This run uses the IHP SG13G2 PDK with a modified .lib file. The gates' delay, capacitance and power values were changed, so the results differ from those of the original IHP SG13G2. The other PDK files (.lef, .gds, wire RC) are unchanged.

File: src/rtl/result_ascii_formatter_pkg.sv
// Shared constants and types for the ALU result ASCII formatter.
// Holds ASCII codes, BCD sizing, the formatter state enum and the BCD digit struct.
// Build option: RESULT_ASCII_FORMATTER_CRLF_EN adds CR/LF terminator states.
package alu_ascii_pkg;

  // Magnitude width fed to the BCD converter (must hold 128) and digits produced.
  localparam int CONV_BITS = 9;
  localparam int DIGITS    = 3;

  // Operator codes understood by the upstream processing unit.
  localparam logic [7:0] ASCII_PLUS  = 8'h2B;
  localparam logic [7:0] ASCII_MINUS = 8'h2D;
  localparam logic [7:0] ASCII_MUL   = 8'h2A;
  localparam logic [7:0] ASCII_DIV   = 8'h2F;
  localparam logic [7:0] ASCII_AND   = 8'h26;
  localparam logic [7:0] ASCII_OR    = 8'h7C;

  localparam logic [7:0] ASCII_ZERO  = 8'h30;
  localparam logic [7:0] ASCII_O     = 8'h4F;
  localparam logic [7:0] ASCII_V     = 8'h56;
  localparam logic [7:0] ASCII_F     = 8'h46;
  localparam logic [7:0] ASCII_CR    = 8'h0D;
  localparam logic [7:0] ASCII_LF    = 8'h0A;

  typedef enum logic [3:0] {
    S_IDLE,
    S_CONV,
    S_SIGN,
    S_HUND,
    S_TENS,
    S_UNIT,
    S_OVF_O,
    S_OVF_V,
`ifdef RESULT_ASCII_FORMATTER_CRLF_EN
    S_OVF_F,
    S_CR,
    S_LF
`else
    S_OVF_F
`endif
  } fmt_state_t;

  typedef struct packed {
    logic [3:0] h;
    logic [3:0] t;
    logic [3:0] u;
  } bcd3_t;

endpackage

File: src/rtl/result_ascii_formatter_bin2bcd.sv
// Sequential double-dabble binary-to-BCD converter (bin2bcd_seq).
// Latency: the first shift happens on the start edge, done pulses one cycle after the 9th shift edge.
// No backpressure: bcd holds its value until the next start.
// Ports: clock/reset, start (load bin), bin (magnitude), done (1-cycle pulse), bcd (H/T/U).
module bin2bcd_seq
  import alu_ascii_pkg::*;
(
  input  logic                 clock,
  input  logic                 reset,
  input  logic                 start,
  input  logic [CONV_BITS-1:0] bin,
  output logic                 done,
  output bcd3_t                bcd
);

  logic [CONV_BITS-1:0] sh_q;
  logic [4*DIGITS-1:0]  acc_q;
  logic [3:0]           cnt_q;
  logic                 done_q;

  // One double-dabble step: add 3 to every digit >= 5, then shift in the next bit.
  function automatic logic [4*DIGITS-1:0] dabble(input logic [4*DIGITS-1:0] a, input logic b);
    logic [4*DIGITS-1:0] t;
    t = a;
    for (int i = 0; i < DIGITS; i++) begin
      if (t[4*i +: 4] >= 4'd5) t[4*i +: 4] = t[4*i +: 4] + 4'd3;
    end
    return {t[4*DIGITS-2:0], b};
  endfunction

  always_ff @(posedge clock or negedge reset) begin
    if (!reset) begin
      sh_q   <= '0;
      acc_q  <= '0;
      cnt_q  <= '0;
      done_q <= 1'b0;
    end else begin
      done_q <= 1'b0;
      if (start) begin
        // The MSB is shifted in on the start edge itself, leaving CONV_BITS-1 steps.
        acc_q <= dabble('0, bin[CONV_BITS-1]);
        sh_q  <= bin << 1;
        cnt_q <= 4'(CONV_BITS - 1);
      end else if (cnt_q != 4'd0) begin
        acc_q <= dabble(acc_q, sh_q[CONV_BITS-1]);
        sh_q  <= sh_q << 1;
        cnt_q <= cnt_q - 4'd1;
        if (cnt_q == 4'd1) done_q <= 1'b1;
      end
    end
  end

  assign done  = done_q;
  assign bcd.h = acc_q[11:8];
  assign bcd.t = acc_q[7:4];
  assign bcd.u = acc_q[3:0];

endmodule

File: src/rtl/result_ascii_formatter.sv
// Formats a signed 8-bit ALU result (or "OVF") as an ASCII character stream.
// Latency: first out_valid 10 clocks after accept (normal), 1 clock after accept (overflow).
// Backpressure: out_char/out_valid are registered and held while out_ready is low; in_ready only in IDLE.
// Ports: clock, reset (async active-low), in_valid/in_ready/result_data/overflow in,
//        out_valid/out_ready/out_char out, busy = !in_ready.
// Build option: RESULT_ASCII_FORMATTER_CRLF_EN appends CR LF to every message.
module result_ascii_formatter
  import alu_ascii_pkg::*;
(
  input  logic       clock,
  input  logic       reset,
  input  logic       in_valid,
  output logic       in_ready,
  input  logic [7:0] result_data,
  input  logic       overflow,
  output logic       out_valid,
  input  logic       out_ready,
  output logic [7:0] out_char,
  output logic       busy
);

  fmt_state_t           state, state_n, nxt;
  logic                 neg_q;
  logic                 accept;
  logic                 conv_start;
  logic                 conv_done;
  logic                 out_valid_n;
  logic [7:0]           out_char_n;
  logic [CONV_BITS-1:0] mag;
  bcd3_t                bcd;

  assign in_ready   = (state == S_IDLE);
  assign busy       = !in_ready;
  assign accept     = in_valid && in_ready;
  assign conv_start = accept && !overflow;
  // 8'h80 maps to 128, hence the 9-bit magnitude.
  assign mag = result_data[7] ? (9'd256 - {1'b0, result_data}) : {1'b0, result_data};

  bin2bcd_seq u_bin2bcd (
    .clock (clock),
    .reset (reset),
    .start (conv_start),
    .bin   (mag),
    .done  (conv_done),
    .bcd   (bcd)
  );

  // Leading zeros are suppressed, but the units digit always prints.
  function automatic fmt_state_t first_digit(input bcd3_t b);
    fmt_state_t r;
    if (b.h != 4'd0)      r = S_HUND;
    else if (b.t != 4'd0) r = S_TENS;
    else                  r = S_UNIT;
    return r;
  endfunction

  function automatic fmt_state_t after(input fmt_state_t s, input bcd3_t b);
    fmt_state_t r;
    r = S_IDLE;
    case (s)
      S_SIGN:  r = first_digit(b);
      S_HUND:  r = S_TENS;
      S_TENS:  r = S_UNIT;
      S_OVF_O: r = S_OVF_V;
      S_OVF_V: r = S_OVF_F;
`ifdef RESULT_ASCII_FORMATTER_CRLF_EN
      S_UNIT:  r = S_CR;
      S_OVF_F: r = S_CR;
      S_CR:    r = S_LF;
`endif
      default: r = S_IDLE;
    endcase
    return r;
  endfunction

  function automatic logic [7:0] char_of(input fmt_state_t s, input bcd3_t b);
    logic [7:0] c;
    c = 8'h00;
    case (s)
      S_SIGN:  c = ASCII_MINUS;
      S_HUND:  c = ASCII_ZERO + {4'd0, b.h};
      S_TENS:  c = ASCII_ZERO + {4'd0, b.t};
      S_UNIT:  c = ASCII_ZERO + {4'd0, b.u};
      S_OVF_O: c = ASCII_O;
      S_OVF_V: c = ASCII_V;
      S_OVF_F: c = ASCII_F;
`ifdef RESULT_ASCII_FORMATTER_CRLF_EN
      S_CR:    c = ASCII_CR;
      S_LF:    c = ASCII_LF;
`endif
      default: c = 8'h00;
    endcase
    return c;
  endfunction

  always_ff @(posedge clock or negedge reset) begin
    if (!reset) state <= S_IDLE;
    else        state <= state_n;
  end

  always_ff @(posedge clock or negedge reset) begin
    if (!reset) begin
      neg_q     <= 1'b0;
      out_valid <= 1'b0;
      out_char  <= 8'h00;
    end else begin
      out_valid <= out_valid_n;
      out_char  <= out_char_n;
      if (accept) neg_q <= result_data[7] && !overflow;
    end
  end

  // Entering an emit state leaves out_valid low for one cycle while the
  // character is loaded; later characters load directly on each handshake
  // so out_valid stays high back to back.
  always_comb begin
    state_n     = state;
    out_valid_n = out_valid;
    out_char_n  = out_char;
    nxt         = after(state, bcd);
    case (state)
      S_IDLE: begin
        if (in_valid) state_n = overflow ? S_OVF_O : S_CONV;
      end
      S_CONV: begin
        if (conv_done) state_n = neg_q ? S_SIGN : first_digit(bcd);
      end
      default: begin
        if (!out_valid) begin
          out_valid_n = 1'b1;
          out_char_n  = char_of(state, bcd);
        end else if (out_ready) begin
          state_n = nxt;
          if (nxt == S_IDLE) begin
            out_valid_n = 1'b0;
          end else begin
            out_char_n = char_of(nxt, bcd);
          end
        end
      end
    endcase
  end

endmodule

File: config.mk
export PLATFORM = ihp-sg13g2
export DESIGN_NAME = result_ascii_formatter
export DESIGN_NICKNAME = d
export VERILOG_FILES = /design/src/rtl/result_ascii_formatter_pkg.sv /design/src/rtl/result_ascii_formatter_bin2bcd.sv /design/src/rtl/result_ascii_formatter.sv
export SDC_FILE = /design/constraint.sdc
export NUM_CORES = 1
export LEC_CHECK = 0
export BUFFER_PORTS_ARGS = -buffer_cell sg13g2_buf_2
export CORE_MARGIN = 30
export CORE_UTILIZATION = 40
export DETAILED_ROUTE_END_ITERATION = 8
export LIB_FILES = /design/modified/sg13g2_stdcell_typ_1p20V_25C.lib
export PLACE_DENSITY = 0.7
export SYNTH_ARGS = -nofsm -noshare
export SYNTH_HDL_FRONTEND = slang
export SYNTH_SLANG_ARGS = --single-unit
export TNS_END_PERCENT = 1
File: constraint.sdc
create_clock -name clock -period 1.2 [get_ports clock]
set_input_delay 0.06 -clock clock [delete_from_list [all_inputs] [get_ports clock]]
set_output_delay 0.06 -clock clock [all_outputs]
set_load 0.05 [all_outputs]
File: ihp-sg13g2_excerpts/config.mk
# Excerpt of ihp-sg13g2/config.mk
# The design's config.mk overrides what is set with ?=.
export DONT_USE_CELLS += \
sg13g2_lgcp_1 \
sg13g2_sighold \
sg13g2_slgcp_1 \
sg13g2_dfrbp_2
export CORE_MARGIN ?= 17.5
export PLACE_DENSITY ?= 0.65
export MIN_ROUTING_LAYER    ?= Metal2
export MAX_ROUTING_LAYER    ?= Metal5
File: ihp-sg13g2_excerpts/tech.lef
# Excerpt of ihp-sg13g2/lef/sg13g2_tech.lef
LAYER Metal2
  TYPE ROUTING ;
  DIRECTION VERTICAL ;
  PITCH 0.48 ;
  WIDTH 0.20 ;
END Metal2
LAYER Metal3
  TYPE ROUTING ;
  DIRECTION HORIZONTAL ;
  PITCH 0.42 ;
  WIDTH 0.20 ;
END Metal3
LAYER Metal4
  TYPE ROUTING ;
  DIRECTION VERTICAL ;
  PITCH 0.48 ;
  WIDTH 0.20 ;
END Metal4
LAYER Metal5
  TYPE ROUTING ;
  DIRECTION HORIZONTAL ;
  PITCH 0.42 ;
  WIDTH 0.20 ;
END Metal5
# Excerpt of ihp-sg13g2/lef/sg13g2_stdcell.lef
SITE CoreSite
  CLASS CORE ;
  SIZE 0.48 BY 3.78 ;
END CoreSite
File: ihp-sg13g2_excerpts/setRC.tcl
# Excerpt of ihp-sg13g2/setRC.tcl
# Resistance in kohm and capacitance in pF, per um of wire. Final timing uses extracted values instead.
set_layer_rc -layer Metal2 -resistance 2.53519E-03 -capacitance 1.69121E-04
set_layer_rc -layer Metal3 -resistance 1.54329E-03 -capacitance 1.82832E-04
set_layer_rc -layer Metal4 -resistance 6.31424E-04 -capacitance 1.66454E-04
set_layer_rc -layer Metal5 -resistance 6.84051E-04 -capacitance 8.57431E-05
set_wire_rc -signal -resistance 2.07259E-03 -capacitance 1.73072E-04
set_wire_rc -clock -resistance 2.48603E-03 -capacitance 1.44812E-04
File: ihp-sg13g2_excerpts/modified/cells.lib
/* modified .lib (not the original values) */
/* Excerpt of the modified library that the flow read. Cells: for some kinds of gate, the type with
   the most instances after synthesis of run 1. Some cells of the worst setup path after synthesis
   of run 1 are included. Some of that path's arcs have their delay table, with only the index
   points near the path's slews and loads. Where several tables fit an arc's edges, the slowest sets
   its delay; tables that set no delay on this path are left out. Further tables are examples, with
   their first few index points only. Everything else is left out. */
/* /design/modified/sg13g2_stdcell_typ_1p20V_25C.lib (modified) */
library (sg13g2_stdcell_typ_1p20V_25C) {
  delay_model : table_lookup;
  capacitive_load_unit (1,pf);
  leakage_power_unit : "1pW";
  time_unit : "1ns";
  voltage_unit : "1V";
  nom_voltage : 1.2;
  power_lut_template (POWER_7x7ds1) {
    variable_1 : input_transition_time;
    variable_2 : total_output_net_capacitance;
  }
  lu_table_template (TIMING_DELAY_7x7ds1) {
    variable_1 : input_net_transition;
    variable_2 : total_output_net_capacitance;
  }
  power_lut_template (passive_POWER_7x1ds1) {
    variable_1 : input_transition_time;
  }
  cell (sg13g2_a21oi_1) {
    area : 9.072;
    cell_leakage_power : 83.5682;
    pin (Y) {
      direction : "output";
      function : "!((A1*A2)+B1)";
      timing () {
        related_pin : "A1";
        timing_sense : negative_unate;
        timing_type : combinational;
        cell_rise (TIMING_DELAY_7x7ds1) {
          index_1 ("0.0186, 0.0966");
          index_2 ("0.001, 0.0234");
          values ( \
            "0.0408119, 0.155472", \
            "0.0632036, 0.183711" \
          );
        }
      }
    }
    pin (A1) {
      direction : "input";
      capacitance : 0.00316462;
    }
    pin (A2) {
      direction : "input";
      capacitance : 0.00320196;
    }
    pin (B1) {
      direction : "input";
      capacitance : 0.0030222;
    }
  }
  cell (sg13g2_and2_1) {
    area : 9.072;
    cell_leakage_power : 96.327;
    pin (X) {
      direction : "output";
      function : "(A*B)";
      timing () {
        related_pin : "A";
        timing_sense : positive_unate;
        timing_type : combinational;
        cell_rise (TIMING_DELAY_7x7ds1) {
          index_1 ("0.0186, 0.0966");
          index_2 ("0.001, 0.0234");
          values ( \
            "0.0636456, 0.129679", \
            "0.0945477, 0.161515" \
          );
        }
      }
    }
    pin (A) {
      direction : "input";
      capacitance : 0.00272054;
    }
    pin (B) {
      direction : "input";
      capacitance : 0.00271365;
    }
  }
  cell (sg13g2_buf_1) {
    area : 7.2576;
    cell_leakage_power : 123.555;
    pin (X) {
      direction : "output";
      function : "A";
    }
    pin (A) {
      direction : "input";
      capacitance : 0.00208232;
    }
  }
  cell (sg13g2_buf_2) {
    area : 9.072;
    pin (X) {
      direction : "output";
      function : "A";
      timing () {
        related_pin : "A";
        timing_sense : positive_unate;
        timing_type : combinational;
        cell_rise (TIMING_DELAY_7x7ds1) {
          index_1 ("0.0186, 0.0966");
          index_2 ("0.001, 0.0468");
          values ( \
            "0.0409299, 0.0921275", \
            "0.0682611, 0.120248" \
          );
        }
        cell_fall (TIMING_DELAY_7x7ds1) {
          index_1 ("0.0186, 0.0966");
          index_2 ("0.001, 0.0468");
          values ( \
            "0.0445648, 0.0894746", \
            "0.07105, 0.116909" \
          );
        }
      }
    }
    pin (A) {
      direction : "input";
      capacitance : 0.00240972;
    }
  }
  cell (sg13g2_dfrbpq_1) {
    area : 48.9888;
    cell_leakage_power : 551.357;
    pin (Q) {
      direction : "output";
      function : "IQ";
      timing () {
        related_pin : "CLK";
        timing_sense : non_unate;
        timing_type : rising_edge;
        cell_fall (TIMING_DELAY_7x7ds1) {
          index_1 ("0.0186, 0.0966, 0.174");
          index_2 ("0.001, 0.0234");
          values ( \
            "0.161999, 0.219574", \
            "0.201489, 0.259196", \
            "0.228036, 0.285712" \
          );
        }
      }
    }
    pin (CLK) {
      direction : "input";
      capacitance : 0.00293586;
      internal_power () {
        rise_power (passive_POWER_7x1ds1) {
          index_1 ("0.0186, 0.0966");
          values ( \
            "0.012041, 0.0116199" \
          );
        }
      }
    }
    pin (D) {
      direction : "input";
      capacitance : 0.0015048;
    }
    pin (RESET_B) {
      direction : "input";
      capacitance : 0.00539186;
    }
    ff (IQ,IQN) {
      clear : "RESET_B'";
      clocked_on : "CLK";
      next_state : "D";
    }
  }
  cell (sg13g2_inv_1) {
    area : 5.4432;
    cell_leakage_power : 58.593;
    pin (Y) {
      direction : "output";
      function : "!(A)";
      timing () {
        related_pin : "A";
        timing_sense : negative_unate;
        timing_type : combinational;
        cell_rise (TIMING_DELAY_7x7ds1) {
          index_1 ("0.0186, 0.0966");
          index_2 ("0.001, 0.0234, 0.039");
          values ( \
            "0.0123388, 0.0509381, 0.0768822", \
            "0.0239, 0.0764274, 0.103405" \
          );
        }
      }
    }
    pin (A) {
      direction : "input";
      capacitance : 0.00341227;
    }
  }
  cell (sg13g2_mux2_1) {
    area : 18.144;
    cell_leakage_power : 253.729;
    pin (X) {
      direction : "output";
      function : "(!S*A0)+(S*A1)";
      timing () {
        related_pin : "A0";
        timing_sense : positive_unate;
        timing_type : combinational;
        cell_rise (TIMING_DELAY_7x7ds1) {
          index_1 ("0.0186, 0.0966");
          index_2 ("0.001, 0.0234, 0.039");
          values ( \
            "0.074652, 0.141382, 0.183326", \
            "0.108209, 0.175254, 0.217289" \
          );
        }
      }
    }
    pin (A0) {
      direction : "input";
      capacitance : 0.00319763;
    }
    pin (A1) {
      direction : "input";
      capacitance : 0.0033173;
    }
    pin (S) {
      direction : "input";
      capacitance : 0.00580786;
    }
  }
  cell (sg13g2_nand2_1) {
    area : 7.2576;
    cell_leakage_power : 61.7467;
    pin (Y) {
      direction : "output";
      function : "!(A*B)";
      timing () {
        related_pin : "A";
        timing_sense : negative_unate;
        timing_type : combinational;
        cell_fall (TIMING_DELAY_7x7ds1) {
          index_1 ("0.0186, 0.0966, 0.174");
          index_2 ("0.001, 0.0234");
          values ( \
            "0.0337672, 0.139039", \
            "0.0592829, 0.185471", \
            "0.0736654, 0.225342" \
          );
        }
      }
    }
    pin (A) {
      direction : "input";
      capacitance : 0.00317452;
    }
    pin (B) {
      direction : "input";
      capacitance : 0.00327593;
    }
  }
  cell (sg13g2_nor2_1) {
    area : 7.2576;
    cell_leakage_power : 57.2172;
    pin (Y) {
      direction : "output";
      function : "!(A+B)";
      internal_power () {
        related_pin : "B";
        rise_power (POWER_7x7ds1) {
          index_1 ("0.0186, 0.0966");
          index_2 ("0.001, 0.0234, 0.039");
          values ( \
            "0.00128822, 0.00152917, 0.00153061", \
            "0.00124011, 0.00138309, 0.00140357" \
          );
        }
      }
    }
    pin (A) {
      direction : "input";
      capacitance : 0.0031319;
    }
    pin (B) {
      direction : "input";
      capacitance : 0.00300663;
    }
  }
  cell (sg13g2_nor2_2) {
    area : 10.8864;
    pin (Y) {
      direction : "output";
      function : "!(A+B)";
      timing () {
        related_pin : "B";
        timing_sense : negative_unate;
        timing_type : combinational;
        cell_rise (TIMING_DELAY_7x7ds1) {
          index_1 ("0.0186, 0.0966, 0.174");
          index_2 ("0.001, 0.0234");
          values ( \
            "0.0251593, 0.0804469", \
            "0.0417838, 0.107926", \
            "0.0503383, 0.130907" \
          );
        }
      }
    }
    pin (A) {
      direction : "input";
      capacitance : 0.00597742;
    }
    pin (B) {
      direction : "input";
      capacitance : 0.00577245;
    }
  }
  cell (sg13g2_nor4_2) {
    area : 21.7728;
    pin (Y) {
      direction : "output";
      function : "!(A+B+C+D)";
      timing () {
        related_pin : "A";
        timing_sense : negative_unate;
        timing_type : combinational;
        cell_rise (TIMING_DELAY_7x7ds1) {
          index_1 ("0.0186, 0.0966");
          index_2 ("0.0468, 0.078, 0.1296");
          values ( \
            "0.312752, 0.4621, 0.708933", \
            "0.333817, 0.483701, 0.731106" \
          );
        }
      }
    }
    pin (A) {
      direction : "input";
      capacitance : 0.00593165;
    }
    pin (B) {
      direction : "input";
      capacitance : 0.00588867;
    }
    pin (C) {
      direction : "input";
      capacitance : 0.00584222;
    }
    pin (D) {
      direction : "input";
      capacitance : 0.00569999;
    }
  }
  cell (sg13g2_o21ai_1) {
    area : 9.072;
    cell_leakage_power : 96.2464;
    pin (Y) {
      direction : "output";
      function : "!((A1+A2)*B1)";
      timing () {
        related_pin : "B1";
        timing_sense : negative_unate;
        timing_type : combinational;
        when : "(!A1 * A2)";
        cell_rise (TIMING_DELAY_7x7ds1) {
          index_1 ("0.0186, 0.0966, 0.174");
          index_2 ("0.001, 0.0234, 0.039");
          values ( \
            "0.0259492, 0.102824, 0.154589", \
            "0.0494921, 0.145783, 0.198674", \
            "0.0618872, 0.181616, 0.238838" \
          );
        }
      }
      internal_power () {
        related_pin : "B1";
        rise_power (POWER_7x7ds1) {
          index_1 ("0.0186, 0.0966, 0.174");
          index_2 ("0.001, 0.0234");
          values ( \
            "0.00119104, 0.00155222", \
            "0.00108318, 0.00138622", \
            "0.00118746, 0.00128449" \
          );
        }
      }
    }
    pin (A1) {
      direction : "input";
      capacitance : 0.00370871;
    }
    pin (A2) {
      direction : "input";
      capacitance : 0.00367466;
    }
    pin (B1) {
      direction : "input";
      capacitance : 0.00353059;
    }
  }
  cell (sg13g2_or4_1) {
    area : 14.5152;
    cell_leakage_power : 81.9119;
    pin (X) {
      direction : "output";
      function : "(A+B+C+D)";
      timing () {
        related_pin : "A";
        timing_sense : positive_unate;
        timing_type : combinational;
        cell_rise (TIMING_DELAY_7x7ds1) {
          index_1 ("0.0186, 0.0966");
          index_2 ("0.001, 0.0234");
          values ( \
            "0.0547155, 0.111125", \
            "0.0896103, 0.145896" \
          );
        }
      }
    }
    pin (A) {
      direction : "input";
      capacitance : 0.00274312;
    }
    pin (B) {
      direction : "input";
      capacitance : 0.00264698;
    }
    pin (C) {
      direction : "input";
      capacitance : 0.00261225;
    }
    pin (D) {
      direction : "input";
      capacitance : 0.00252523;
    }
  }
  cell (sg13g2_tielo) {
    area : 7.2576;
    cell_leakage_power : 41.6506;
    pin (L_LO) {
      direction : "output";
      function : "0";
    }
  }
  cell (sg13g2_xnor2_1) {
    area : 14.5152;
    cell_leakage_power : 136.337;
    pin (Y) {
      direction : "output";
      function : "!(A^B)";
      timing () {
        related_pin : "A";
        timing_sense : non_unate;
        timing_type : combinational;
        cell_rise (TIMING_DELAY_7x7ds1) {
          index_1 ("0.0186, 0.0966");
          index_2 ("0.001, 0.0234");
          values ( \
            "0.0391652, 0.134219", \
            "0.0589952, 0.15738" \
          );
        }
      }
    }
    pin (A) {
      direction : "input";
      capacitance : 0.00584666;
    }
    pin (B) {
      direction : "input";
      capacitance : 0.00529184;
    }
  }
}
Results with the modified .lib:
# Word level (Yosys, flattened, before mapping)

Cells that the tools add are included.

$add $sub $neg: 8
Order comparisons: 3
Equal/unequal tests: 20
Mux-type cells: 31
Bitwise operators: 1
Reductions and logical operators: 16

Operators by type and width:

| kind                                                | number |
|---|---|
| one-hot mux 7 bit (7 select lines)                  | 2 |
| two-way mux 4 bit                                   | 10 |
| equality test 4 x 3 -> 1 bit, second input constant | 8 |
| two-way mux 9 bit                                   | 3 |
| two-way mux 12 bit                                  | 2 |
| two-way mux 8 bit                                   | 3 |
| adder 6 x 4 -> 7 bit, first input constant          | 3 |
| one-hot mux 4 bit (5 select lines)                  | 1 |
| equality test 4 x 2 -> 1 bit, second input constant | 4 |
| >= comparator 4 x 3 -> 1 bit, second input constant | 3 |
| nonzero test 4 bit                                  | 3 |
| subtractor 9 x 8 -> 9 bit, first input constant     | 1 |
| adder 4 x 2 -> 4 bit, second input constant         | 2 |
| equality test 4 x 1 -> 1 bit, second input constant | 2 |
| equality test 4 bit, second input constant          | 2 |
| zero test 4 bit                                     | 2 |
| one-hot mux 4 bit (2 select lines)                  | 1 |
| two-way mux 1 bit                                   | 7 |
| two-way mux 3 bit                                   | 2 |
| nonzero test 3 bit                                  | 2 |
| != test 2 x 1 -> 1 bit, second input constant       | 2 |
| != test 2 bit, second input constant                | 2 |
| AND reduction 4 bit                                 | 1 |
| subtractor 4 x 1 -> 4 bit, second input constant    | 1 |
| other kinds (7)                                     | 10 |

Register bits: 40
Output and inout bits: 11

# Depth between registers and ports, before layout

Gate-level depths: netlist of run 1.

Depth after elaboration: 9
Gate-level depth with buffers: 7
Gate-level depth less buffers: 5

# Modules after synthesis

Synthesis of run 1 repeated with hierarchy kept, for this count alone.

Cell total of the unflattened synthesis: 303
Area total of the unflattened synthesis: 4564.7 sq um

By module, submodules not included:

| module                 | times used | cells each | area an instance (sq um) |
|---|---|---|---|
| bin2bcd_seq            | 1          | 143        | 2443.8 |
| result_ascii_formatter | 1          | 160        | 2120.9 |

# Least setup slack after synthesis of run 1

Ideal clock, no wire load.

Path kind: reg2reg
Start: reg state[2]
End: reg u_bin2bcd.sh_q[4]
Setup time: 0.134 ns
Data arrival time: 1.050 ns
Slack: 0.017 ns
Cell stages (with the launch flop): 8
Path buffers: 2
Cell sequence: dfrbpq_1 > buf_2 > nor4_2 > nand2_2 > nor2_2 > buf_2 > nand2_1 > o21ai_1

Cells in the longest elaborated chain, start to end: 4
Elaborated cells on any way between the ends: 5

RTL lines:

| what                                                           | line                                 | RTL |
|---|---|---|
| start, declared                                                | result_ascii_formatter.sv:22         | `fmt_state_t state, state_n, nxt;` |
| start signal, assigned                                         | result_ascii_formatter.sv:98         | `else state <= state_n;` |
| zero test 4 bit (*)                                            | result_ascii_formatter.sv:32         | `assign in_ready = (state == S_IDLE);` |
| named net in_ready                                             | result_ascii_formatter.sv:13         | `output logic in_ready,` |
| logical AND 1 bit (*)                                          | result_ascii_formatter.sv:34         | `assign accept = in_valid && in_ready;` |
| logical AND 1 bit (*)                                          | result_ascii_formatter.sv:35         | `assign conv_start = accept && !overflow;` |
| two-way mux 9 bit / nonzero test 2 bit (equally long branches) | n/a                                  |  |
| end signal, assigned                                           | result_ascii_formatter_bin2bcd.sv:42 | `sh_q <= bin << 1;` |
| end signal, assigned                                           | result_ascii_formatter_bin2bcd.sv:46 | `sh_q <= sh_q << 1;` |
| end, declared                                                  | result_ascii_formatter_bin2bcd.sv:16 | `logic [CONV_BITS-1:0] sh_q;` |

Mark *: on every way through the listed nets, which the timed path passes. The rest lies on a longest branch.
A chain may end at the register's enable or synchronous reset.

# Worst setup path after layout of run 1

Start: reg state[2]
End: reg out_char[3]

Cells in the longest elaborated chain, start to end: 7
Elaborated cells on any way between the ends: 27

RTL lines:

| what                                                                                | line                                                       | RTL |
|---|---|---|
| equality test 4 x 3 -> 1 bit / equality test 4 x 2 -> 1 bit (equally long branches) | result_ascii_formatter.sv:60, result_ascii_formatter.sv:79 |  |
| one-hot mux 4 bit (5 select lines)                                                  | result_ascii_formatter.sv:60                               | `case (s)` |
| equality test 4 bit, or another cell as far along                                   | result_ascii_formatter.sv:79                               | `case (s)` |
| one-hot mux 7 bit (7 select lines)                                                  | result_ascii_formatter.sv:79                               |  |
| two-way mux 8 bit                                                                   | result_ascii_formatter.sv:134                              | `if (nxt == S_IDLE) begin` |
| two-way mux 8 bit                                                                   | result_ascii_formatter.sv:132                              | `end else if (out_ready) begin` |
| two-way mux 8 bit                                                                   | result_ascii_formatter.sv:129                              | `if (!out_valid) begin` |
| end signal, assigned                                                                | result_ascii_formatter.sv:108                              | `out_char <= out_char_n;` |
| end, declared                                                                       | result_ascii_formatter.sv:18                               | `output logic [7:0] out_char,` |

Several ways; a longest one is shown, not always the timed one. The select of a mux whose other input is x is not followed.

# The excerpt's cells in the synthesized netlist of run 1

Instances and area:

| library cell     | number | area of all instances (sq um) |
|---|---|---|
| dfrbpq_1         | 38     | 1861.6 |
| nor2_1           | 36     | 261.3 |
| nand2_1          | 33     | 239.5 |
| o21ai_1          | 31     | 281.2 |
| a21oi_1          | 27     | 244.9 |
| buf_1            | 12     | 87.1 |
| inv_1            | 12     | 65.3 |
| mux2_1           | 10     | 181.4 |
| buf_2            | 7      | 63.5 |
| or4_1            | 5      | 72.6 |
| xnor2_1          | 5      | 72.6 |
| and2_1           | 5      | 45.4 |
| nor4_2           | 3      | 65.3 |
| nor2_2           | 2      | 21.8 |
| tielo            | 1      | 7.3 |
| other types (16) | 84     | 917.7 |
| all cells        | 311    | 4488.5 |

# Cell delays on the worst setup path before layout of run 1

Ideal clock, no wire load.

Path kind: reg2reg
Launch clock arrival: 0.0000 ns

Arcs:

| library cell | pins     | transitions  | input slew (ns) | load (pF) | cell delay (ns) | arrival at the output (ns) |
|---|---|---|---|---|---|---|
| dfrbpq_1     | CLK -> Q | rise -> fall | 0.0000          | 0.0024    | 0.1561          | 0.1561 |
| buf_2        | A -> X   | fall -> fall | 0.0194          | 0.0218    | 0.0652          | 0.2213 |
| nor4_2       | A -> Y   | fall -> rise | 0.0335          | 0.0600    | 0.3801          | 0.6014 |
| nand2_2      | B -> Y   | rise -> fall | 0.4461          | 0.0124    | 0.1594          | 0.7608 |
| nor2_2       | B -> Y   | fall -> rise | 0.1102          | 0.0171    | 0.0926          | 0.8535 |
| buf_2        | A -> X   | rise -> rise | 0.0808          | 0.0348    | 0.1010          | 0.9544 |
| nand2_1      | A -> Y   | rise -> fall | 0.0597          | 0.0034    | 0.0598          | 1.0143 |
| o21ai_1      | B1 -> Y  | fall -> rise | 0.0445          | 0.0015    | 0.0356          | 1.0499 |

Data arrival time: 1.0499 ns
Data required time: 1.0665 ns
Slack: 0.0166 ns

Results with the modified .lib:
==> reports/qor.json, run 1 <==
{
  "synthesis_warning_total": {"value": 1},
  "critical_path.endpoint_type": {"value": "register"},
  "ctsResizeCount": {"value": 0},
  "tritoncts": {"value": "done"},
  "fp.dieH": {"value": 166, "unit": "um"},
  "hold_start": {"value": "result_data[6]"},
  "wire_length_of_the_first_global_routing_pass": {"value": 13700, "unit": "um"},
  "number_of_global_route_vias_before_repair": {"value": 2236},
  "fp.dieArea": {"value": 0.0275, "unit": "mm2"},
  "cts_buffers": {"value": 9},
  "final.setup_skew": {"value": 0.00331, "unit": "ns"},
  "remaining_overflow_grt": {"value": 0},
  "die_width": {"value": 166, "unit": "um"},
  "fillers": {"value": 679},
  "routabilityCongestion": {"value": 0.497},
  "post-route-cell-area": {"value": 0.00493, "unit": "mm2"},
  "power.ir.vdd_worst": {"value": 0.0120, "unit": "V"},
  "min_path_cells": {"value": 3},
  "drv_fanout": {"value": 0},
  "tns": {"value": 0, "unit": "ns"},
  "period_minus_slack": {"value": 1.09, "unit": "ns"},
  "antenna_cells_inserted": {"value": 0},
  "maximum_number_of_pins_on_one_net_before_global_route_repair": {"value": 9},
  "worstReg2RegEnd": {"value": "out_char[3]$_DFFE_PN0P_"},
  "utilization": {"value": 45.7, "unit": "%"},
  "totalWireLength": {"value": 8430, "unit": "um"},
  "crit_path_max_fanout": {"value": 8},
  "worstSkewPairLatency": {"value": 0.16, "unit": "ns"},
  "design.core.area": {"value": 0.0108, "unit": "mm2"},
  "drt_pre_antenna_iters": {"value": 4},
  "cts-htree-levels": {"value": 3},
  "io_buffer_count": {"value": 22},
  "clkSlewWorstSetupHoldPaths": {"value": 0.03, "unit": "ns"},
  "instances_no_fill": {"value": 361},
  "hold_viol": {"value": 0},
  "ys_seq_elements": {"value": 38},
  "postCtsHoldBufs": {"value": 0},
  "hold_path_end": {"value": "u_bin2bcd.sh_q[7]$_DFFE_PN0P_"},
  "leakage": {"value": 288, "unit": "nW"},
  "area_growth": {"value": 9.78, "unit": "%"},
  "cts_post_setup_buffers_inserted": {"value": 0},
  "drt.antenna.violating_nets": {"value": 0},
  "detailedRoute.firstIterationViolations": {"value": 156},
  "route.vias.total": {"value": 2280},
  "global_route.usage.total": {"value": 4.16, "unit": "%"},
  "clk_buf_depth": {"value": 2},
  "postSynthNetCount": {"value": 324},
  "final_max_slew_viols": {"value": 0},
  "synth_cell_type_count": {"value": 31},
  "ctsRootBufferMaster": {"value": "sg13g2_buf_4"},
  "synth-seq-area-share": {"value": 41.5, "unit": "%"},
  "timing.hold.worst.class": {"value": "in2reg"},
  "fin_nets": {"value": 374},
  "final_layout_size_suffix_gt1_share": {"value": 11.6, "unit": "%"},
  "path_class": {"value": "reg2reg"},
  "ioPinCount": {"value": 24},
  "yosysTopAreaCellShare": {"value": 41.5, "unit": "%"},
  "r2r_start": {"value": "state[2]$_DFFE_PN0P_"},
  "synth_cells": {"value": 311},
  "syn_avg_cell_area": {"value": 14.4, "unit": "um2"},
  "critical_path_arrival": {"value": 1.10, "unit": "ns"},
  "setup_viol": {"value": 0},
  "tightest_slew": {"value": 0.323, "unit": "ns"},
  "route.detailed.vias_per_inst": {"value": 6.32},
  "fin_worst_hold_slack": {"value": 0.0798, "unit": "ns"},
  "antenna_violations_before_repair": {"value": 0},
  "period_share": {"value": 90.9, "unit": "%"},
  "post-synth-top-area-cell": {"value": "sg13g2_dfrbpq_1"},
  "max_freq": {"value": 916, "unit": "MHz"},
  "worstSetupStartpointType": {"value": "register"},
  "run_status": {"value": "complete, no violations"},
  "p_per_area": {"value": 1270, "unit": "mW/mm2"},
  "cts.sinks": {"value": 38},
  "drt_wl_cell": {"value": 23.4, "unit": "um"},
  "detailed_place_hpwl": {"value": 6700, "unit": "um"},
  "relSlewSlack": {"value": 87.1, "unit": "%"},
  "synth_top_cells_by_area": {"value": "sg13g2_dfrbpq_1 (41%), sg13g2_o21ai_1 (6.3%), sg13g2_nor2_1 (5.8%)"},
  "initial_core_util": {"value": 41.6, "unit": "%"},
  "setup_repair_after_global_routing_missed_its_margin": {"value": "false"},
  "reg2reg_setup_slack": {"value": 0.11, "unit": "ns"},
  "row_count": {"value": 27},
  "place_area": {"value": 0.00479, "unit": "mm2"},
  "rr_worst_depth": {"value": 6},
  "tap_cells": {"value": 0},
  "critical_path_required": {"value": 1.21, "unit": "ns"},
  "drc": {"value": 0},
  "netlist_area": {"value": 0.00449, "unit": "mm2"},
  "place.detailed.instances": {"value": 350},
  "timing.max_cap.violations": {"value": 0}
}
==> worst max path at each step <==
stage | from | cells past startpoint | end | slack (ns)
floorplan | state[2]$_DFFE_PN0P_ | 7 | u_bin2bcd.sh_q[4]$_DFFE_PN0P_ | 0.02
global placement | state[3]$_DFFE_PN0P_ | 6 | u_bin2bcd.sh_q[8]$_DFFE_PN0P_ | 0.13
detailed placement | state[3]$_DFFE_PN0P_ | 6 | u_bin2bcd.sh_q[8]$_DFFE_PN0P_ | 0.11
CTS | state[3]$_DFFE_PN0P_ | 6 | u_bin2bcd.sh_q[8]$_DFFE_PN0P_ | 0.10
global route | state[3]$_DFFE_PN0P_ | 6 | u_bin2bcd.sh_q[8]$_DFFE_PN0P_ | 0.002
finish | state[2]$_DFFE_PN0P_ | 6 | out_char[3]$_DFFE_PN0P_ | 0.11
==> routing by layer <==
layer / global-route usage [%] / routed length [um] / vias up
Metal5: 0 / 6 / -
Metal4: 0 / 155 / 2
Metal3: 6.68 / 3630 / 47
Metal2: 10.4 / 4640 / 1018
Metal1: - / - / 1213
==> synth_stat cells <==
cell / count
sg13g2_or4_1: 5
sg13g2_a22oi_1: 9
sg13g2_nand2_1: 33
sg13g2_buf_2: 7
sg13g2_nor4_1: 3
sg13g2_nor2b_1: 6
sg13g2_nor2_1: 36
sg13g2_o21ai_1: 31
sg13g2_nand2b_1: 8
sg13g2_a21oi_1: 27
sg13g2_and2_1: 5
sg13g2_buf_1: 12
sg13g2_xnor2_1: 5
sg13g2_mux2_1: 10
sg13g2_dfrbpq_1: 38
sg13g2_xor2_1: 4
sg13g2_buf_4: 3
sg13g2_a221oi_1: 9
sg13g2_or3_1: 4
sg13g2_a21o_1: 4
sg13g2_nand3b_1: 2
sg13g2_or2_1: 5
sg13g2_nor4_2: 3
sg13g2_nor2_2: 2
sg13g2_nand2_2: 1
sg13g2_tielo: 1
sg13g2_nand4_1: 1
sg13g2_and3_1: 2
sg13g2_inv_1: 12
sg13g2_nor3_1: 16
sg13g2_nand3_1: 7
==> report_power, final <==
part           total [mW]  switching, mW  internal, mW
sequential           3.08          0.320          2.76
combinational        2.67           1.81         0.855
clock               0.495          0.285         0.209
==> cell usage in the layout, fill, tap and decap left out, drive strengths merged <==
cell,Yosys,routed
nand3,7,7
and2,5,5
nand4,1,1
o21ai,31,31
nand2,34,34
tielo,1,1
nand3b,2,2
a21oi,27,27
nor3,16,16
a22oi,9,9
buf,22,70
nor2,38,38
nor4,6,6
or4,5,5
or2,5,5
nor2b,6,6
a21o,4,4
dfrbpq,38,38
a221oi,9,9
mux2,10,10
nand2b,8,8
or3,4,4
xnor2,5,5
xor2,4,4
and3,2,2
inv,12,14
==> cell type report <==
| type | instances | area, um2 | share of cell area, % |
|---|---|---|---|
| repair buffers | 61 | 492 | 9.98 |
| multi-input cells | 238 | 2360 | 47.9 |
| clock inverters | 2 | 10.9 | 0.221 |
| flip-flops and latches | 38 | 1860 | 37.8 |
| tie cells | 1 | 7.26 | 0.147 |
| clock buffers | 9 | 131 | 2.65 |
| inverters | 12 | 65.3 | 1.33 |
==> through the flow <==
step                      setup WS, ns  total power [mW]
after floorplan                 0.0166              5.04
after global placement           0.131              5.70
after detailed placement         0.113              5.75
after CTS                        0.104              6.27
after global routing           0.00170              6.67
final                            0.109              6.24
==> sequential cells by signal, indices dropped and copies added, names as in the netlist <==
| register | count |
|---|---|
| neg_q | 1 |
| u_bin2bcd.done | 1 |
| u_bin2bcd.bcd | 12 |
| u_bin2bcd.sh_q | 8 |
| state | 4 |
| out_valid | 1 |
| out_char | 7 |
| u_bin2bcd.cnt_q | 4 |
==> worst max-delay path: stages, from the launching register on <==
cell,delay (ns)
sg13g2_dfrbpq_1,0.23
sg13g2_buf_1,0.12
sg13g2_nor2b_1,0.21
sg13g2_nand3_1,0.14
sg13g2_nand2_1,0.07
sg13g2_a221oi_1,0.05
sg13g2_a221oi_1,0.13
==> cells by family after synthesis <==
family / synth area share [%]
flops: 41.5
simple gates: 27.7
other cells: 0.162
buf+inv: 5.78
mux: 4.04
compound gates: 17.9
xor+xnor: 2.91
No activity file was read; power rests on OpenSTA's default activity.
==> inputs of run 2 (changes only) <==
--- a/config.mk
+++ b/config.mk
@@ -11,6 +11,7 @@
 export DETAILED_ROUTE_END_ITERATION = 8
 export LIB_FILES = /design/modified/sg13g2_stdcell_typ_1p20V_25C.lib
 export PLACE_DENSITY = 0.7
+export REMOVE_ABC_BUFFERS = 1
 export SYNTH_ARGS = -nofsm -noshare
 export SYNTH_HDL_FRONTEND = slang
 export SYNTH_SLANG_ARGS = --single-unit
Results with the modified .lib:
==> reports/qor.json, run 2 (same netlist as run 1, synthesis figures left out) <==
{
  "run_status": {"value": "complete, no violations"},
  "min_path_cells": {"value": 3},
  "drt_wl_cell": {"value": 23.9, "unit": "um"},
  "worst_slack": {"value": 0.108, "unit": "ns"},
  "instances_no_fill": {"value": 364},
  "path_class": {"value": "reg2reg"},
  "place.detailed.instances": {"value": 352},
  "drt_pre_antenna_iters": {"value": 4},
  "tap_cells": {"value": 0},
  "placement.setup.worst_slack": {"value": 0.109, "unit": "ns"},
  "utilization": {"value": 45.9, "unit": "%"},
  "rr_worst_depth": {"value": 7},
  "period_minus_slack": {"value": 1.09, "unit": "ns"},
  "io_buffer_count": {"value": 22},
  "detailedRoute.firstIterationViolations": {"value": 163},
  "total_power": {"value": 6.28, "unit": "mW"},
  "worstSetupStartpointType": {"value": "register"},
  "routabilityCongestion": {"value": 0.493},
  "timing.max_cap.violations": {"value": 0},
  "number_of_global_route_vias_before_repair": {"value": 2331},
  "final_cell_mix": {"value": "sg13g2_buf_1 (40), sg13g2_dfrbpq_1 (38), sg13g2_nor2_1 (36)"},
  "route.detailed.vias_per_inst": {"value": 6.47},
  "critical_path_arrival": {"value": 1.13, "unit": "ns"},
  "initial_core_util": {"value": 41.6, "unit": "%"},
  "place_area": {"value": 0.00480, "unit": "mm2"},
  "tritoncts": {"value": "done"},
  "setup_viol": {"value": 0},
  "p_per_area": {"value": 1270, "unit": "mW/mm2"},
  "ctsResizeCount": {"value": 0},
  "hold_viol": {"value": 0},
  "cts-htree-levels": {"value": 3},
  "worstReg2RegEnd": {"value": "out_char[0]$_DFFE_PN0P_"},
  "flip_flop_count_of_the_largest_register_after_layout": {"value": 12},
  "global_route.usage.total": {"value": 4.33, "unit": "%"},
  "period_share": {"value": 91.0, "unit": "%"},
  "setup.worst_path.start": {"value": "state[0]$_DFFE_PN0P_"},
  "fin_nets": {"value": 377},
  "leakage": {"value": 288, "unit": "nW"},
  "ctsRootBufferMaster": {"value": "sg13g2_buf_4"},
  "worstSetupEndpoint": {"value": "out_char[0]$_DFFE_PN0P_"},
  "relSlewSlack": {"value": 91.5, "unit": "%"},
  "drc": {"value": 0},
  "tightest_slew": {"value": 0.214, "unit": "ns"},
  "critical_path_required": {"value": 1.24, "unit": "ns"},
  "setup_repair_after_global_routing_missed_its_margin": {"value": "false"},
  "worstSkewPairLatency": {"value": 0.16, "unit": "ns"},
  "totalWireLength": {"value": 8700, "unit": "um"},
  "area_growth": {"value": 10.1, "unit": "%"},
  "timing.hold.worst.class": {"value": "in2reg"},
  "fp.dieH": {"value": 166, "unit": "um"},
  "route.vias.total": {"value": 2356},
  "drt.antenna.violating_nets": {"value": 0},
  "tns": {"value": 0, "unit": "ns"},
  "ioPinCount": {"value": 24},
  "hold_start": {"value": "result_data[0]"},
  "clk_buf_depth": {"value": 2},
  "critical_path.endpoint_type": {"value": "register"},
  "die_width": {"value": 166, "unit": "um"},
  "cts_buffers": {"value": 9},
  "remaining_overflow_grt": {"value": 0},
  "final_common_cell": {"value": "sg13g2_buf_1"},
  "drv_fanout": {"value": 0},
  "wire_length_of_the_first_global_routing_pass": {"value": 14200, "unit": "um"},
  "crit_path_max_fanout": {"value": 7},
  "r2r_start": {"value": "state[0]$_DFFE_PN0P_"},
  "clkSlewWorstSetupHoldPaths": {"value": 0.03, "unit": "ns"},
  "power.ir.vdd_worst": {"value": 0.0107, "unit": "V"},
  "antenna_cells_inserted": {"value": 0},
  "final.setup_skew": {"value": 0.00360, "unit": "ns"},
  "reg2reg_setup_slack": {"value": 0.11, "unit": "ns"},
  "antenna_violations_before_repair": {"value": 0},
  "fp.dieArea": {"value": 0.0275, "unit": "mm2"},
  "detailed_place_hpwl": {"value": 6730, "unit": "um"},
  "cts.sinks": {"value": 38},
  "final_layout_size_suffix_gt1_share": {"value": 10.7, "unit": "%"},
  "max_freq": {"value": 916, "unit": "MHz"},
  "post-route-cell-area": {"value": 0.00494, "unit": "mm2"},
  "final_max_slew_viols": {"value": 0},
  "fin_worst_hold_slack": {"value": 0.0753, "unit": "ns"},
  "design.core.area": {"value": 0.0108, "unit": "mm2"},
  "maximum_number_of_pins_on_one_net_before_global_route_repair": {"value": 9},
  "row_count": {"value": 27}
}
[run 2: repair_timing]
action                                  in CTS  in global routing
setup buffers                                0                  1
hold buffers                                 0                  0
endpoints found under the setup margin       0                  1
[run 2: how the worst min path moves through the flow]
stage / endpoint / slack [ns]
6_report: u_bin2bcd.sh_q[1]$_DFFE_PN0P_ / 0.08
5_1_grt: u_bin2bcd.cnt_q[2]$_DFFE_PN0P_ / 0.08
4_1_cts: u_bin2bcd.sh_q[1]$_DFFE_PN0P_ / 0.07
3_5_place_dp: u_bin2bcd.sh_q[1]$_DFFE_PN0P_ / 0.24
3_3_place_gp: u_bin2bcd.sh_q[1]$_DFFE_PN0P_ / 0.24
2_1_floorplan: neg_q$_DFFE_PN0P_ / 0.16
[run 2: per-layer routing]
metal / share of wire [%] / global-route usage, % / wire [um] / up-vias
Metal1: - / - / - / 1221
Metal2: 51 / 11.1 / 4420 / 1037
Metal3: 43 / 6.68 / 3780 / 98
Metal4: 5.7 / 0 / 495 / 0
Metal5: 0 / 0 / 0 / -
[run 2: layout make-up]
class / instances / area (um2)
inverters: 12 / 65.3
repair buffers: 64 / 508
multi-input cells: 238 / 2360
clock buffers: 9 / 131
clock inverters: 2 / 10.9
tie cells: 1 / 7.26
flip-flops and latches: 38 / 1860
fillers: 668 / 5830
[run 2: critical path, stage by stage, from the launching register on]
cell             delay [ns]
sg13g2_dfrbpq_1        0.23
sg13g2_buf_1           0.15
sg13g2_inv_1           0.10
sg13g2_nor3_1          0.09
sg13g2_buf_1           0.10
sg13g2_a21oi_1         0.07
sg13g2_nor4_1          0.13
sg13g2_or3_1           0.10
[run 2: power breakdown]
part | total, mW | internal [mW] | switching, mW
clock network | 0.516 | 0.210 | 0.306
logic | 2.69 | 0.860 | 1.83
registers | 3.08 | 2.76 | 0.320
==> inputs of run 3 (changes only) <==
--- a/config.mk
+++ b/config.mk
@@ -7,10 +7,10 @@
 export LEC_CHECK = 0
 export BUFFER_PORTS_ARGS = -buffer_cell sg13g2_buf_2
 export CORE_MARGIN = 30
-export CORE_UTILIZATION = 40
+export CORE_UTILIZATION = 50
 export DETAILED_ROUTE_END_ITERATION = 8
 export LIB_FILES = /design/modified/sg13g2_stdcell_typ_1p20V_25C.lib
-export PLACE_DENSITY = 0.7
+export PLACE_DENSITY = 0.82
 export REMOVE_ABC_BUFFERS = 1
 export SYNTH_ARGS = -nofsm -noshare
 export SYNTH_HDL_FRONTEND = slang
Results with the modified .lib:
==> reports/qor.json, run 3 (same netlist as run 1, synthesis figures left out) <==
{
  "fin_worst_hold_slack": {"value": 0.0787, "unit": "ns"},
  "tightest_slew": {"value": 0.230, "unit": "ns"},
  "routabilityCongestion": {"value": 0.504},
  "postCtsHoldBufs": {"value": 0},
  "wire_length_of_the_first_global_routing_pass": {"value": 13700, "unit": "um"},
  "fin_nets": {"value": 376},
  "drv_fanout": {"value": 0},
  "tritoncts": {"value": "done"},
  "critical-path-max-stage-delay": {"value": 0.20, "unit": "ns"},
  "final_max_slew_viols": {"value": 0},
  "fillers": {"value": 504},
  "p_per_area": {"value": 1270, "unit": "mW/mm2"},
  "critical_path_arrival": {"value": 1.12, "unit": "ns"},
  "global_route.usage.total": {"value": 4.95, "unit": "%"},
  "initial_core_util": {"value": 50.5, "unit": "%"},
  "worstSkewPairLatency": {"value": 0.16, "unit": "ns"},
  "cts_buffers": {"value": 9},
  "crit_path_max_fanout": {"value": 8},
  "io_buffer_count": {"value": 22},
  "cp.depth": {"value": 6},
  "run_status": {"value": "complete, no violations"},
  "fp.dieArea": {"value": 0.0239, "unit": "mm2"},
  "critical-path-top-delay-family": {"value": "simple AND/OR/NAND/NOR gates"},
  "antenna_violations_before_repair": {"value": 0},
  "antenna_cells_inserted": {"value": 0},
  "detailed_place_hpwl": {"value": 6820, "unit": "um"},
  "row_count": {"value": 25},
  "rr_worst_depth": {"value": 6},
  "cts-htree-levels": {"value": 3},
  "final.setup_skew": {"value": 0.00182, "unit": "ns"},
  "cts_post_setup_buffers_inserted": {"value": 0},
  "period_share": {"value": 92.0, "unit": "%"},
  "fp.dieH": {"value": 155, "unit": "um"},
  "post-route-cell-area": {"value": 0.00495, "unit": "mm2"},
  "drt_wl_cell": {"value": 23.4, "unit": "um"},
  "totalWireLength": {"value": 8510, "unit": "um"},
  "timing.max_cap.violations": {"value": 0},
  "route.vias.total": {"value": 2405},
  "utilization": {"value": 55.6, "unit": "%"},
  "power.ir.vdd_worst": {"value": 0.00852, "unit": "V"},
  "clk_buf_depth": {"value": 2},
  "crit_slowest_cell": {"value": "sg13g2_dfrbpq_1"},
  "hold_viol": {"value": 0},
  "leakage": {"value": 207, "unit": "nW"},
  "worstSetupStartpointType": {"value": "register"},
  "worstReg2RegEnd": {"value": "out_char[3]$_DFFE_PN0P_"},
  "place.detailed.instances": {"value": 352},
  "number_of_global_route_vias_before_repair": {"value": 2238},
  "ctsResizeCount": {"value": 0},
  "hold_start": {"value": "result_data[0]"},
  "r2r_start": {"value": "state[2]$_DFFE_PN0P_"},
  "area_growth": {"value": 10.2, "unit": "%"},
  "max_freq": {"value": 906, "unit": "MHz"},
  "critPathBufInv": {"value": 1},
  "flip_flop_count_of_the_largest_register_after_layout": {"value": 12},
  "ctsRootBufferMaster": {"value": "sg13g2_buf_4"},
  "final_layout_size_suffix_gt1_share": {"value": 12.1, "unit": "%"},
  "instances_no_fill": {"value": 363},
  "drt_pre_antenna_iters": {"value": 4},
  "detailedRoute.firstIterationViolations": {"value": 144},
  "maximum_number_of_pins_on_one_net_before_global_route_repair": {"value": 9},
  "setup_viol": {"value": 0},
  "tap_cells": {"value": 0},
  "period_minus_slack": {"value": 1.10, "unit": "ns"},
  "timing.hold.worst.class": {"value": "in2reg"},
  "place_area": {"value": 0.00480, "unit": "mm2"},
  "drc": {"value": 0},
  "setup_repair_after_global_routing_missed_its_margin": {"value": "false"},
  "route.detailed.vias_per_inst": {"value": 6.63},
  "final_common_cell": {"value": "sg13g2_dfrbpq_1"},
  "final_cell_mix": {"value": "sg13g2_dfrbpq_1 (38), sg13g2_nor2_1 (36), sg13g2_buf_1 (34)"},
  "relSlewSlack": {"value": 90.8, "unit": "%"},
  "ioPinCount": {"value": 24},
  "path_class": {"value": "reg2reg"},
  "design.core.area": {"value": 0.00889, "unit": "mm2"},
  "reg2reg_setup_slack": {"value": 0.1, "unit": "ns"},
  "min_path_cells": {"value": 3},
  "clkSlewWorstSetupHoldPaths": {"value": 0.03, "unit": "ns"},
  "die_width": {"value": 155, "unit": "um"},
  "remaining_overflow_grt": {"value": 0},
  "hold_path_end": {"value": "u_bin2bcd.sh_q[1]$_DFFE_PN0P_"},
  "critical_path_required": {"value": 1.21, "unit": "ns"},
  "crit_chain": {"value": "buf_1 -> nand2b_1 -> nor4_1 -> a21o_1 -> nand2_1 -> a221oi_1"},
  "critical_path.endpoint_type": {"value": "register"},
  "cts.sinks": {"value": 38},
  "drt.antenna.violating_nets": {"value": 0}
}
[run 3: worst min-delay path, cell delays in order]
cell,delay (ns)
sg13g2_buf_2,0.06
sg13g2_nand2_1,0.04
sg13g2_o21ai_1,0.04
[run 3: worst max-delay path by stage]
stage / startpoint / endpoint
3_5_place_dp: state[2]$_DFFE_PN0P_ / out_char[3]$_DFFE_PN0P_
3_3_place_gp: state[2]$_DFFE_PN0P_ / out_char[3]$_DFFE_PN0P_
6_report: state[2]$_DFFE_PN0P_ / out_char[3]$_DFFE_PN0P_
5_1_grt: state[2]$_DFFE_PN0P_ / out_char[3]$_DFFE_PN0P_
2_1_floorplan: state[0]$_DFFE_PN0P_ / u_bin2bcd.sh_q[8]$_DFFE_PN0P_
4_1_cts: state[2]$_DFFE_PN0P_ / out_char[3]$_DFFE_PN0P_
[run 3: final cells by class]
cell class | count | area [um2] | area share [%]
Multi-Input combinational cell | 238 | 2360 | 47.7
Inverter | 12 | 65.3 | 1.32
Timing Repair Buffer | 63 | 510 | 10.3
Tie cell | 1 | 7.26 | 0.147
Sequential cell | 38 | 1860 | 37.6
Clock buffer | 9 | 131 | 2.64
Clock inverter | 2 | 10.9 | 0.220
[run 3: layer usage]
metal   up-vias  wire length (um)  part of all wire (%)  track usage (%)
Metal1     1221                 -                     -                -
Metal2     1067              4480                    53             13.5
Metal3      111              3430                    40             7.04
Metal4        6               571                   6.7                0
Metal5        -                28                  0.33                0
[run 3: stage by stage]
| stage | total power [mW] | worst slack [ns] | setup TNS (ns) |
|---|---|---|---|
| detailed placement | 5.78 | 0.131 | 0 |
| global placement | 5.70 | 0.169 | 0 |
| finish | 6.29 | 0.0958 | 0 |
| global route | 6.69 | 0.0187 | 0 |
| CTS | 6.29 | 0.115 | 0 |
| floorplan | 4.91 | -0.386 | -6.04 |
[run 3: where the power goes]
group | total [mW] | switching (mW) | internal (mW)
combinational | 2.72 | 1.84 | 0.872
sequential | 3.08 | 0.328 | 2.76
clock | 0.492 | 0.283 | 0.209
total | 6.29 | 2.46 | 3.84
